`config.mk`:
```
export PLATFORM = asap7
export DESIGN_NAME = rs232_avalon_slave
export DESIGN_NICKNAME = d
export VERILOG_FILES = /design/src/rtl/rs232_avalon_slave_pkg.sv /design/src/rtl/rs232_avalon_slave_byte_fifo.sv /design/src/rtl/rs232_avalon_slave.sv
export SDC_FILE = /design/constraint.sdc
export NUM_CORES = 1
export LEC_CHECK = 0
export BUFFER_PORTS_ARGS = -buffer_cell BUFx4_ASAP7_75t_R
export CAP_MARGIN = 25
export CORE_MARGIN = 3
export CORE_UTILIZATION = 55
export CORNER = WC
export CTS_BUF_LIST = BUFx16f_ASAP7_75t_R
export CTS_CLUSTER_SIZE = 12
export DETAILED_ROUTE_END_ITERATION = 7
export HOLD_SLACK_MARGIN = 10.0
export PLACE_DENSITY = 0.78
export SYNTH_ARGS = -nofsm -noshare
export SYNTH_HDL_FRONTEND = slang
export SYNTH_SLANG_ARGS = --single-unit
```
`constraint.sdc`:
```
# times in ps, capacitances in fF
create_clock -name i_clk -period 592 [get_ports i_clk]
set_clock_uncertainty 5 [all_clocks]
set_input_delay 118.4 -clock i_clk [delete_from_list [all_inputs] [get_ports i_clk]]
set_output_delay 118.4 -clock i_clk [all_outputs]
set_load 2 [all_outputs]
```
`src/rtl/rs232_avalon_slave_pkg.sv`:
```
// ============================================================================
// Module   : rs232_pkg
// Brief    : Shared register map, status bit positions and bus FSM encoding
//            for rs232_avalon_slave (optional RS232_SLAVE_STALL_EN build).
// Revision : 1.0 - initial release
// ============================================================================
`default_nettype none

package rs232_pkg;

  localparam logic [4:0] RX_BASE     = 5'd0;
  localparam logic [4:0] TX_BASE     = 5'd4;
  localparam logic [4:0] STATUS_BASE = 5'd8;

  localparam int RRDY_BIT = 7;
  localparam int TRDY_BIT = 6;
  localparam int TOE_BIT  = 8;

  typedef enum logic [0:0] {
    S_IDLE = 1'b0,
    S_ACK  = 1'b1
  } bus_state_e;

  function automatic logic [31:0] status_word(input logic toe,
                                              input logic rrdy,
                                              input logic trdy);
    logic [31:0] w;
    w           = '0;
    w[TOE_BIT]  = toe;
    w[RRDY_BIT] = rrdy;
    w[TRDY_BIT] = trdy;
    return w;
  endfunction

endpackage

`default_nettype wire

```
`src/rtl/rs232_avalon_slave_byte_fifo.sv`:
```
// ============================================================================
// Module   : byte_fifo
// Brief    : Synchronous byte FIFO, power-of-two depth, push/pop guarded
//            internally against full/empty; head reads 0 while empty.
// Revision : 1.0 - initial release
// ============================================================================
`default_nettype none

module byte_fifo
  import rs232_pkg::*;
#(
  parameter int unsigned DEPTH = 16
) (
  input  logic       i_clk,
  input  logic       i_rst_n,
  input  logic       push_i,
  input  logic [7:0] data_i,
  input  logic       pop_i,
  output logic       full_o,
  output logic       empty_o,
  output logic [7:0] head_o
);

  localparam int AW = $clog2(DEPTH);

  logic [7:0]    mem_q [DEPTH];
  logic [AW-1:0] wr_ptr_q;
  logic [AW-1:0] rd_ptr_q;
  logic [AW:0]   count_q;
  logic          do_push;
  logic          do_pop;

  assign full_o  = (count_q == (AW+1)'(DEPTH));
  assign empty_o = (count_q == '0);
  assign do_push = push_i && !full_o;
  assign do_pop  = pop_i && !empty_o;
  assign head_o  = empty_o ? 8'h00 : mem_q[rd_ptr_q];

  // Storage carries no reset; occupancy alone decides what is valid.
  always_ff @(posedge i_clk) begin
    if (do_push) begin
      mem_q[wr_ptr_q] <= data_i;
    end
  end

  always_ff @(posedge i_clk or negedge i_rst_n) begin
    if (!i_rst_n) begin
      wr_ptr_q <= '0;
      rd_ptr_q <= '0;
      count_q  <= '0;
    end else begin
      if (do_push) begin
        wr_ptr_q <= wr_ptr_q + AW'(1);
      end
      if (do_pop) begin
        rd_ptr_q <= rd_ptr_q + AW'(1);
      end
      case ({do_push, do_pop})
        2'b10:   count_q <= count_q + (AW+1)'(1);
        2'b01:   count_q <= count_q - (AW+1)'(1);
        default: count_q <= count_q;
      endcase
    end
  end

endmodule

`default_nettype wire

```
`src/rtl/rs232_avalon_slave.sv`:
```
// ============================================================================
// Module   : rs232_avalon_slave
// Brief    : Avalon-MM slave exposing an RS232-style RXDATA/TXDATA/STATUS map
//            over two byte FIFOs. Define RS232_SLAVE_STALL_EN to stall instead
//            of dropping on RX-empty reads and TX-full writes.
// Revision : 1.0 - initial release
// ============================================================================
`default_nettype none

module rs232_avalon_slave
  import rs232_pkg::*;
#(
  parameter int unsigned DEPTH = 16
) (
  input  logic        i_clk,
  input  logic        i_rst_n,
  input  logic [4:0]  avs_address,
  input  logic        avs_read,
  input  logic        avs_write,
  input  logic [31:0] avs_writedata,
  output logic [31:0] avs_readdata,
  output logic        avs_waitrequest,
  input  logic [7:0]  i_rx_data,
  input  logic        i_rx_valid,
  output logic        o_rx_ready,
  output logic [7:0]  o_tx_data,
  output logic        o_tx_valid,
  input  logic        i_tx_ready
);

  bus_state_e  state_q;
  logic [31:0] readdata_q;
  logic        waitreq_q;
  logic        toe_q;
  logic        toe_d;

  logic        rx_full;
  logic        rx_empty;
  logic [7:0]  rx_head;
  logic        rx_pop;
  logic        tx_full;
  logic        tx_empty;
  logic [7:0]  tx_head;
  logic        tx_push;

  logic        is_rx;
  logic        is_tx;
  logic        is_st;
  logic        req_rd;
  logic        req_wr;
  logic        stall;
  logic        accept;
  logic [31:0] rd_data;
  logic        unused_wdata;

  assign unused_wdata = ^avs_writedata[31:8];

  assign is_rx  = (avs_address == RX_BASE);
  assign is_tx  = (avs_address == TX_BASE);
  assign is_st  = (avs_address == STATUS_BASE);
  assign req_rd = avs_read;
  assign req_wr = avs_write && !avs_read;

`ifdef RS232_SLAVE_STALL_EN
  assign stall = (req_rd && is_rx && rx_empty) || (req_wr && is_tx && tx_full);
`else
  assign stall = 1'b0;
`endif

  assign accept  = (state_q == S_IDLE) && (req_rd || req_wr) && !stall;
  assign rx_pop  = accept && req_rd && is_rx && !rx_empty;
  assign tx_push = accept && req_wr && is_tx && !tx_full;

  always_comb begin
    toe_d = toe_q;
`ifndef RS232_SLAVE_STALL_EN
    if (accept && req_wr && is_st) begin
      toe_d = 1'b0;
    end else if (accept && req_wr && is_tx && tx_full) begin
      toe_d = 1'b1;
    end
`endif
  end

  // Snapshot of the register map taken before this edge's stream traffic.
  always_comb begin
    rd_data = '0;
    if (req_rd) begin
      if (is_rx && !rx_empty) begin
        rd_data = {24'h0, rx_head};
      end else if (is_st) begin
        rd_data = status_word(toe_q, !rx_empty, !tx_full);
      end
    end
  end

  always_ff @(posedge i_clk or negedge i_rst_n) begin
    if (!i_rst_n) begin
      state_q    <= S_IDLE;
      waitreq_q  <= 1'b1;
      readdata_q <= '0;
      toe_q      <= 1'b0;
    end else begin
      toe_q <= toe_d;
      case (state_q)
        S_IDLE: begin
          if (accept) begin
            state_q    <= S_ACK;
            waitreq_q  <= 1'b0;
            readdata_q <= rd_data;
          end
        end
        S_ACK: begin
          state_q   <= S_IDLE;
          waitreq_q <= 1'b1;
        end
        default: begin
          state_q   <= S_IDLE;
          waitreq_q <= 1'b1;
        end
      endcase
    end
  end

  assign avs_readdata    = readdata_q;
  assign avs_waitrequest = waitreq_q;

  byte_fifo #(.DEPTH(DEPTH)) u_rx_fifo (
    .i_clk   (i_clk),
    .i_rst_n (i_rst_n),
    .push_i  (i_rx_valid && !rx_full),
    .data_i  (i_rx_data),
    .pop_i   (rx_pop),
    .full_o  (rx_full),
    .empty_o (rx_empty),
    .head_o  (rx_head)
  );

  byte_fifo #(.DEPTH(DEPTH)) u_tx_fifo (
    .i_clk   (i_clk),
    .i_rst_n (i_rst_n),
    .push_i  (tx_push),
    .data_i  (avs_writedata[7:0]),
    .pop_i   (i_tx_ready && !tx_empty),
    .full_o  (tx_full),
    .empty_o (tx_empty),
    .head_o  (tx_head)
  );

  assign o_rx_ready = !rx_full;
  assign o_tx_valid = !tx_empty;
  assign o_tx_data  = tx_head;

endmodule

`default_nettype wire
```
==> impl_metrics.csv, run 1 <==
group,metric,value,unit
die,dieArea,641.8,µm²
synthesis,yosysTopAreaCell,"DFFHQNx1",
drt,drt_wl_total,4100,µm
critical_path,crit_chain,"BUFx6f, BUFx12f, BUFx12f, NAND2x2, OA211x2, OR3x1, AND3x1, OA21x2, BUFx4",
drt,via_per_inst,7.536,
critical_path,slowest_delay,84,ps
flow_run,maxCapViolations,0,
clock_network,cts_tree,"built",
sta,finalSetupViolCount,8,
sta,max_freq,1552,MHz
clock_network,numCtsBuffers,28,
die,die_h,25.33,µm
drt,vias,13810,
die,die-width,25.33,µm
sta,hold_viol,0,
global_route,overflow,0,
place,dp_hpwl,2713,µm
synthesis,synth_seq_cells,294,
place,portBuffers,46,
critical_path,critPathCaptureType,"output pin",
run_status,outcome,"finished with violations",
cells_and_area,drive_gt1_frac,0.2872,
synthesis,synth_warnings,1,
sta,setup_slack,-52.36,ps
clock_network,clock_latency,107,ps
sta,whs,36.22,ps
die,row_count,70,
sta,period_share,1.088,
drt,drc_errors,0,
synthesis,netlist.area_leader.share,0.3631,
cells_and_area,area_delta_synth_final,9.240,%
global_route,grt_pass1_wl,6304,µm
critical_path,worst-path-buf-inv,4,
critical_path,required,469,ps
drt,ant_nets,0,
die,pin_count,94,
power,p_leak,2.703,µW
drt,drtPass1Iterations,4,
sta,fin_crit,644.4,ps
clock_network,ctsHtreeMaxLevel,1,
cells_and_area,n_antenna_cell,0,
cells_and_area,mostFrequentLayoutCells,"NAND2x1 (262), DFFHQNx1 (256), INVx1 (173)",
die,core_area,364.4,µm²
power,peakVddDrop,4.161,mV
clock_network,root_buffer,"BUFx16f",
critical_path,criticalPathCategory,"reg -> out",
cells_and_area,register_area,89.05,µm²
synthesis,syn_area,205.6,µm²
clock_network,numClockSinks,294,
clock_network,path_clk_slew,16,ps
critical_path,path_common_cell,"BUFx12f",
global_route,grtUsageTotal,0.07362,
cells_and_area,multiInputGateArea,97.57,µm²
critical_path,critPathTopFamily,"buffers and inverters",
critical_path,arrival,521,ps
cells_and_area,layout_commonest_cell,"NAND2x1",
synthesis,synthCells,1625,
drt,drt_iter0_drc,317,
global_route,grt_max_degree,77,
sta,rsz0062_at_grt,"yes",
synthesis,synth_area_leaders,"DFFHQNx1 (36%), NAND2x1 (11%), DFFASRHQNx1 (7.0%)",
critical_path,critPathLaunchType,"flip-flop",
sta,slew_headroom,0.3420,
critical_path,crit_path_top_delay_cell,"DFFASRHQNx1",
sta,finalSetupTns,-399.8,ps
drt,wire_per_inst,2.238,µm
synthesis,synthDistinctLibCells,30,
critical_path,critPathMaxFanout,14,
global_route,grt_pass1_vias,12250,
clock_network,cts_max_path_buffers,3,
die,start_util,0.5643,
power,cellPowerDensity,8817,nW/µm²
place,gp_congestion,0.5645,
synthesis,avgSynthCellArea,0.1265,µm²
run_status,failed_checks,"negative setup slack",
sta,finalMaxSlewViolations,0,
worst_hold_path,min_path_type,"in -> async",
sta,worst_slew_pin_slew,210.6,ps
cells_and_area,final_net_count,1736,
cells_and_area,fill_cells,1816,
synthesis,seq_area_frac_synth,0.4332,
-- logic make-up (layout without fill, tap and decap cells) --
| kind of cell | count (synthesis) | in the layout | synth area share |
|---|---|---|---|
| and+or+nand+nor | 546 | 546 | 0.2352 |
| adders and majority gates | 3 | 3 | 0.002979 |
| AOI/OAI and AO/OA | 438 | 438 | 0.2192 |
| DFF | 294 | 294 | 0.4332 |
| xor gates and xnor gates | 21 | 21 | 0.01638 |
| buffers and inverters | 321 | 329 | 0.09269 |
| other | 2 | 61 | 0.0004255 |
-- per-stage QoR --
step | setup WS (ps) | power, µW | util | area, µm² | instances
3_3_place_gp | -12.88 | 1491 | 0.5814 | 211.8 | 1778
5_1_grt | -68.01 | 2041 | 0.6164 | 224.6 | 1832
6_report | -52.36 | 1980 | 0.6164 | 224.6 | 1832
3_5_place_dp | -17.49 | 1500 | 0.5814 | 211.8 | 1778
4_1_cts | -63.55 | 1940 | 0.6096 | 222.1 | 1823
2_1_floorplan | -14.15 | 1395 | - | 208.3 | 1684
-- cell usage after synthesis --
| cell type | count |
|---|---|
| AND4x1 | 7 |
| NAND2x1 | 264 |
| NAND3x1 | 1 |
| BUFx6f | 1 |
| OR3x2 | 1 |
| FAx1 | 3 |
| DFFASRHQNx1 | 38 |
| OA211x2 | 122 |
| AO21x1 | 150 |
| AND2x2 | 20 |
| INVx1 | 164 |
| OR2x2 | 8 |
| OA21x2 | 141 |
| AND5x1 | 6 |
| NOR2x1 | 128 |
| XNOR2x2 | 21 |
| AND3x1 | 47 |
| OR4x1 | 11 |
| OA33x2 | 14 |
| AO32x1 | 3 |
| INVx2 | 1 |
| DFFHQNx1 | 256 |
| TIEHIx1 | 1 |
| BUFx3 | 26 |
| OR5x1 | 2 |
| OAI21x1 | 4 |
| BUFx2 | 129 |
| AOI21x1 | 4 |
| TIELOx1 | 1 |
| OR3x1 | 51 |
-- final timing paths --
kind | startpoint | to | slack [ps] | cells after the start
setup / recovery | u_tx_fifo.rd_ptr_q[0] | o_tx_data[0] | -52 | 9
hold / removal | i_rst_n | avs_readdata[2] | 36 | 1
setup reg to reg | u_rx_fifo.count_q[4] | u_rx_fifo.count_q[3] | 37 | 9
hold reg to reg | u_rx_fifo.mem_q[15][2] | u_rx_fifo.mem_q[15][2] | 92 | 2
max in group asynchronous | i_rst_n | avs_waitrequest | 468 | 1
min in group i_clk | avs_write | toe_q | 60 | 3
-- flip-flops by register name (all words and copies together), names as in the netlist --
| name | flops |
|---|---|
| u_rx_fifo.rd_ptr_q | 4 |
| u_rx_fifo.count_q | 5 |
| state_q | 1 |
| u_rx_fifo.mem_q | 128 |
| u_tx_fifo.mem_q | 128 |
| u_rx_fifo.wr_ptr_q | 4 |
| u_tx_fifo.rd_ptr_q | 4 |
| u_tx_fifo.count_q | 5 |
| avs_waitrequest | 1 |
| avs_readdata | 9 |
| toe_q | 1 |
| u_tx_fifo.wr_ptr_q | 4 |
-- worst reg2reg max path: cells and delay by family (launching register included) --
family	cells	stage delay [ps]
xor gates and xnor gates	1	43
adders and majority gates	2	119
DFF	1	104
and+or+nand+nor	6	250
-- area by class of cell --
cell class | count | area share
inverters | 165 | 0.03226
clock inverters | 11 | 0.002402
well taps | 140 | 0.01818
clock buffers | 29 | 0.04142
tie cells | 61 | 0.01188
multi-input cells | 1008 | 0.4344
repair buffers | 124 | 0.06291
flip-flops and latches | 294 | 0.3965
-- report_power, final --
part	internal [µW]	leakage, µW	switching (µW)
Combinational	423	1.58	325
Sequential	691	0.913	101
Clock	264	0.210	174
Total	1380	2.70	600
-- metal layers --
metal | track usage | up-vias | wire [µm]
M1 | - | 5375 | -
M4 | 0.02296 | 110 | 540
M2 | 0.1800 | 7481 | 1577
M5 | 0.01300 | 4 | 102
M3 | 0.1414 | 836 | 1879
M7 | 0 | - | 0
M6 | 0 | 0 | 1
-- what timing repair did --
item / 4_1_cts / 5_1_grt
cloned: 0 / 8
pin swaps: 0 / 11
hold buffers: 0 / 0
gates resized for setup: 3 / 38
setup endpoints to repair: 8 / 8
setup buffers: 5 / 1
endpoints found under the hold margin: 0 / 0
Power figures use the tool's default switching activity.
==> inputs of run 2 (changes only) <==
--- a/config.mk
+++ b/config.mk
@@ -5,6 +5,7 @@
 export SDC_FILE = /design/constraint.sdc
 export NUM_CORES = 1
 export LEC_CHECK = 0
+export ABC_AREA = 1
 export BUFFER_PORTS_ARGS = -buffer_cell BUFx4_ASAP7_75t_R
 export CAP_MARGIN = 25
 export CORE_MARGIN = 3
==> run 2 against run 1 <==
The flow still finishes with violations (negative setup slack); sequential share of layout area rose by 1.3 points; via count fell by 4.0%; critical path depth fell by 2; worst hold slack got worse by 4.6 ps; first-iteration DRC count rose by 16%; total power rose by 5.1%; clock power barely moved; global-route usage rose by 0.070 points; wire length barely moved; critical path type unchanged; highest routed layer is now M5.
==> impl_metrics.csv, run 2 <==
group,metric,value,unit
run_status,outcome,"finished with violations",
run_status,failed_checks,"negative setup slack",
power,p_sw,657.3,µW
critical_path,crit_chain,"BUFx6f, BUFx12f, OR3x1, OA211x2, AO221x1, AOI21x1, BUFx6f",
synthesis,synthDistinctLibCells,41,
place,dp_hpwl,2544,µm
sta,finalMaxSlewViolations,0,
power,internal_power,1422,µW
clock_network,root_buffer,"BUFx16f",
place,place_ws,8.156,ps
die,pin_count,94,
critical_path,critPathMaxFanout,8,
cells_and_area,layout_commonest_cell,"AO21x1",
global_route,busiest_layer,"M3",
cells_and_area,mostFrequentLayoutCells,"AO21x1 (466), NOR2x1 (272), DFFHQNx1 (256)",
die,die_h,25.13,µm
power,comb_power_share,0.409,
power,peakVddDrop,4.435,mV
synthesis,avgSynthCellArea,0.1315,µm²
synthesis,yosysMostFrequentCell,"AO21x1",
cells_and_area,n_antenna_cell,0,
flow_run,maxCapViolations,0,
sta,finalSetupTns,-249.7,ps
place,gp_congestion,0.5692,
place,portBuffers,46,
power,cellPowerDensity,9578,nW/µm²
sta,max_freq,1595,MHz
critical_path,required,469,ps
critical_path,r2r_slack,24,ps
power,p_seq_frac,0.380,
die,die-width,25.13,µm
synthesis,synth_warnings,1,
drt,drt_iter0_drc,368,
sta,setup_slack,-35.04,ps
drt,drtPass1Iterations,4,
clock_network,path_clk_slew,18,ps
global_route,grtUsagem4,0.01567,
sta,period_share,1.059,
global_route,overflow,0,
clock_network,clock_latency,109,ps
die,dieArea,631.7,µm²
synthesis,synthCells,1531,
global_route,grt_max_degree,67,
global_route,grt_pass1_vias,11850,
sta,worst_slew_pin_slew,225.0,ps
synthesis,synth_area_leaders,"DFFHQNx1 (37%), AO21x1 (20%), NOR2x1 (12%)",
critical_path,path_common_cell,"BUFx6f",
critical_path,critPathTopFamily,"compound AO/OA/AOI/OAI gates",
global_route,gr-usage-m2,0.1622,
cells_and_area,area_delta_synth_final,7.951,%
critical_path,criticalPathCategory,"reg -> out",
drt,vias,13260,
clock_network,cts_hold_buf,0,
clock_network,cts_tree,"built",
sta,finalSetupViolCount,8,
sta,rsz0062_at_grt,"yes",
critical_path,worst-path-buf-inv,3,
cells_and_area,drive_gt1_frac,0.1550,
clock_network,cts_max_path_buffers,3,
drt,wire_per_inst,2.368,µm
drt,drt_wl_total,4102,µm
global_route,use_m3,0.1641,
drt,ant_nets,0,
critical_path,critPathLaunchType,"flip-flop",
cells_and_area,final_net_count,1637,
worst_hold_path,min_path_type,"in -> async",
power,p_sw_frac,0.3157,
critical_path,slowest_delay,93,ps
sta,fin_crit,627.0,ps
sta,slew_headroom,0.2969,
synthesis,seq_area_frac_synth,0.4423,
synthesis,synth_seq_cells,294,
critical_path,arrival,504,ps
critical_path,critPathCaptureType,"output pin",
synthesis,synth_commonest_cells,"AO21x1 (466), NOR2x1 (272), DFFHQNx1 (256), BUFx2 (92), INVx1 (79)",
die,row_count,69,
drt,drc_errors,0,
clock_network,numClockSinks,294,
critical_path,crit_path_top_delay_cell,"DFFASRHQNx1",
synthesis,ys_async_sr_fraction,0.1293,
global_route,grtUsageTotal,0.07432,
synthesis,yosysTopAreaCell,"DFFHQNx1",
synthesis,netlist.area_leader.share,0.3707,
clock_network,ctsHtreeMaxLevel,1,
power,clockPowerShare,0.210,
synthesis,ys.flop_type,"DFFHQNx1",
die,core_area,355.1,µm²
synthesis,syn_area,201.4,µm²
die,start_util,0.5670,
global_route,grt_pass1_wl,6252,µm
clock_network,numCtsBuffers,28,
sta,hold_viol,0,
drt,via_per_inst,7.653,
power,p_leak,2.504,µW
run 2: changes by cell type in the layout (fill, tap and decap cells not counted), sizes merged, moves of 21 or more:
cell,before,now
AOI21,4,25
OA21,141,8
AND3,47,23
AO21,150,466
BUF,153,128
NAND2,264,32
OA211,122,32
INV,176,95
NOR2,128,291
run 2: path summary, 6_finish.rpt:
kind                                             end                  start  depth (start not counted)
worst max-delay path                    o_tx_data[7]  u_tx_fifo.rd_ptr_q[1]                          7
worst min-delay path            u_tx_fifo.count_q[3]                i_rst_n                          1
worst max register to register  u_rx_fifo.count_q[4]   u_rx_fifo.count_q[3]                         12
worst min register to register       avs_waitrequest        avs_waitrequest                          1
max in group asynchronous            avs_waitrequest                i_rst_n                          1
min in group i_clk                             toe_q               avs_read                          3
run 2: cell families (layout without fill, tap and decap cells):
logic type	count (synthesis)	in the layout	share of synthesized area
buffers and inverters	219	223	0.07871
AOI/OAI and AO/OA	571	571	0.2667
adders and majority gates	3	3	0.003041
other	2	61	0.0004345
xor gates and xnor gates	19	19	0.01513
DFF	294	294	0.4423
and+or+nand+nor	423	423	0.1937
run 2: power groups by stage:
stage | Clock (µW) | Sequential, µW | Combinational [µW]
4_1_cts | 440 | 791 | 846
3_3_place_gp | 0 | 800 | 774
6_report | 438 | 791 | 852
3_5_place_dp | 0 | 803 | 780
5_1_grt | 455 | 799 | 891
2_1_floorplan | 0 | 795 | 679
run 2: what timing repair did:
item | 4_1_cts | 5_1_grt
pin swaps | 11 | 15
setup buffers | 3 | 0
endpoints found under the setup margin | 8 | 8
gates resized for setup | 58 | 7
cloned | 9 | 1
run 2: final cells by class:
| type | count | area [µm²] |
|---|---|---|
| timing repair buffer | 99 | 11.45 |
| tap | 138 | 4.024 |
| sequential | 294 | 89.05 |
| clock buffer | 29 | 9.302 |
| tie | 61 | 2.668 |
| inverter | 83 | 3.864 |
| fill | 1760 | 137.8 |
| multi-input combinational | 1016 | 96.42 |
| clock inverter | 12 | 0.5832 |
run 2: stage by stage:
stage               utilization  cells  area, µm²  hold slack, ps  power, µW
global placement         0.5750   1678      204.2           77.03       1574
global route             0.6121   1732      217.4           34.09       2144
CTS                      0.6113   1731      217.1           33.61       2078
detailed placement       0.5750   1678      204.2           79.66       1583
floorplan                     -   1590      203.9           70.56       1475
finish                   0.6121   1732      217.4           31.57       2082
run 2: layer usage:
layer	share of wire	routed length (µm)
M2	0.35	1445
M6	0	0
M7	0	0
M5	0.029	121
M3	0.51	2105
M4	0.10	429
run 2: worst reg2reg max path: stages (launching register included):
cell and delay (ps):
DFFASRHQNx1 84, AND2x2 40, AND3x2 52, NAND2x2 21, NAND2x2 31, INVx1 39, NOR2x1 34, FAx1 45
BUFx2 47, OR3x1 45, OA21x2 38, AOI21x1 20, XOR2x2 35
==> inputs of run 3 (changes only) <==
--- a/config.mk
+++ b/config.mk
@@ -15,7 +15,7 @@
 export CTS_CLUSTER_SIZE = 12
 export DETAILED_ROUTE_END_ITERATION = 7
 export HOLD_SLACK_MARGIN = 10.0
-export PLACE_DENSITY = 0.78
+export PLACE_DENSITY_LB_ADDON = 0.1
 export SYNTH_ARGS = -nofsm -noshare
 export SYNTH_HDL_FRONTEND = slang
 export SYNTH_SLANG_ARGS = --single-unit
==> run 3 against run 2 <==
The run still ends with negative setup slack unresolved; non-clock buffer count grew 2; global-route usage grew 0.16 points; fmax shrank 0.18%; sequential share of layout area is essentially flat; worst hold slack gained 0.12 ps; core utilization shrank 0.062 points; critical path depth is the same; clock-buffer cell count is the same; register-to-register slack gained 6 ps; wire length grew 1.2%; clock power is essentially flat; critical endpoint is now o_tx_data[0]; highest routed layer unchanged.
==> impl_metrics.csv, run 3 (synthesis gave the netlist of run 2 again) <==
group,metric,value,unit
sta,whs,31.69,ps
place,dp.cells,1680,
clock_network,cts_tree,"built",
power,p_leak,2.498,µW
drt,drt_iter0_drc,339,
die,die_h,25.13,µm
sta,setup_slack,-36.19,ps
drt,wire_per_inst,2.399,µm
cells_and_area,fin_util,0.6114,
worst_hold_path,min_path_type,"in -> async",
critical_path,r2r_slack,30,ps
cells_and_area,final_net_count,1639,
global_route,grt_pass1_vias,11500,
cells_and_area,layout_commonest_cell,"AO21x1",
sta,finalMaxSlewViolations,0,
flow_run,maxCapViolations,0,
sta,max_freq,1592,MHz
cells_and_area,fill_cells,1886,
sta,slew_headroom,0.3084,
run_status,outcome,"finished with violations",
clock_network,root_buffer,"BUFx16f",
clock_network,numClockSinks,294,
critical_path,r2r_cells,12,
cells_and_area,mostFrequentLayoutCells,"AO21x1 (466), NOR2x1 (272), DFFHQNx1 (256)",
place,portBuffers,46,
clock_network,numCtsBuffers,28,
global_route,overflow,0,
power,peakVddDrop,3.951,mV
global_route,grtUsageTotal,0.07590,
die,core_area,355.1,µm²
critical_path,critPathLaunchType,"flip-flop",
cells_and_area,register_area,89.05,µm²
drt,drc_errors,0,
global_route,grt_pass1_wl,6357,µm
cells_and_area,fin_cells,1731,
sta,finalSetupTns,-229.7,ps
sta,finalSetupViolCount,8,
die,die-width,25.13,µm
drt,drt_wl_total,4153,µm
clock_network,cts_max_path_buffers,3,
die,pin_count,94,
critical_path,r2r_start,"u_rx_fifo.count_q[3]",
critical_path,required,469,ps
clock_network,clock_latency,108,ps
cells_and_area,multiInputGateArea,96.42,µm²
cells_and_area,n_antenna_cell,0,
clock_network,cts_hold_buf,0,
critical_path,criticalPathCategory,"reg -> out",
critical_path,path_common_cell,"BUFx6f",
sta,hold_viol,0,
clock_network,path_clk_slew,17,ps
critical_path,arrival,505,ps
critical_path,crit_chain,"BUFx6f, BUFx6f, OR3x1, OA211x2, AO221x1, AOI21x1, BUFx6f",
clock_network,ctsHtreeMaxLevel,1,
critical_path,crit_path_top_delay_cell,"DFFASRHQNx1",
die,row_count,69,
drt,vias,13010,
place,place_ws,6.667,ps
drt,via_per_inst,7.518,
critical_path,crit_start,"u_tx_fifo.rd_ptr_q[0]",
critical_path,cp-endpoint,"o_tx_data[0]",
die,start_util,0.5670,
run_status,failed_checks,"negative setup slack",
critical_path,critPathCaptureType,"output pin",
critical_path,critPathMaxFanout,8,
cells_and_area,area_delta_synth_final,7.842,%
place,gp_congestion,0.5588,
sta,period_share,1.061,
power,cellPowerDensity,9571,nW/µm²
drt,ant_nets,0,
die,dieArea,631.7,µm²
place,dp_hpwl,2650,µm
critical_path,slowest_delay,90,ps
critical_path,r2r-end,"u_rx_fifo.count_q[4]",
sta,rsz0062_at_grt,"yes",
drt,drtPass1Iterations,4,
sta,worst_slew_pin_slew,221.3,ps
cells_and_area,drive_gt1_frac,0.1563,
sta,fin_crit,628.2,ps
global_route,grt_max_degree,67,
## run 3: changes by cell type in the layout (fill, tap and decap cells not counted)
| cell | previous run | this run |
|---|---|---|
| INVx5 | 2 | 1 |
| INVx1 | 86 | 83 |
| BUFx2 | 17 | 21 |
| BUFx3 | 12 | 13 |
| BUFx6f | 18 | 15 |
| INVx3 | 1 | 2 |
## run 3: power by group
| part | switching (µW) | leakage (µW) | internal, µW |
|---|---|---|---|
| combinational | 390 | 1.39 | 459 |
| sequential | 93.8 | 0.896 | 697 |
| clock | 173 | 0.210 | 263 |
## run 3: stage by stage
stage          power, µW  area [µm²]
2_1_floorplan       1475       203.9
3_3_place_gp        1584       204.3
3_5_place_dp        1589       204.3
4_1_cts             2072       216.5
5_1_grt             2145       217.1
6_report            2078       217.1
## run 3: area by class of cell
class | count | share of cell area
clock buffers | 29 | 0.04284
well taps | 138 | 0.01853
multi-input cells | 1016 | 0.4440
repair buffers | 101 | 0.05244
tie cells | 61 | 0.01229
clock inverters | 9 | 0.002082
flip-flops and latches | 294 | 0.4101
inverters | 83 | 0.01766
## run 3: what timing repair did
item	4_1_cts	5_1_grt
setup endpoints to repair	8	8
pin swaps	3	6
cloned	6	1
setup buffers	5	1
resized for setup	48	12
## run 3: per-layer routing
layer  routed length, µm  share of wire  track usage
M7                     0              0            0
M6                     0              0            0
M5                   114          0.027      0.01372
M4                   352          0.085      0.01494
M3                  2110           0.51       0.1635
M2                  1575           0.38       0.1722
## run 3: worst min-delay path by stage
stage                           endpoint             from  cells after the start
finish              u_tx_fifo.count_q[3]          i_rst_n                      1
global route        u_tx_fifo.count_q[3]          i_rst_n                      1
global placement         avs_readdata[7]  avs_readdata[7]                      1
CTS                 u_tx_fifo.count_q[3]          i_rst_n                      1
floorplan                avs_waitrequest          i_rst_n                      0
detailed placement       avs_readdata[7]  avs_readdata[7]                      1
## run 3: critical path: cells and delay by family (launching register included)
family / cells / cell delay (ps)
flip-flops: 1 / 90
buffers and inverters: 3 / 117
AO/OA/AOI/OAI: 3 / 137
AND/OR/NAND/NOR: 1 / 48
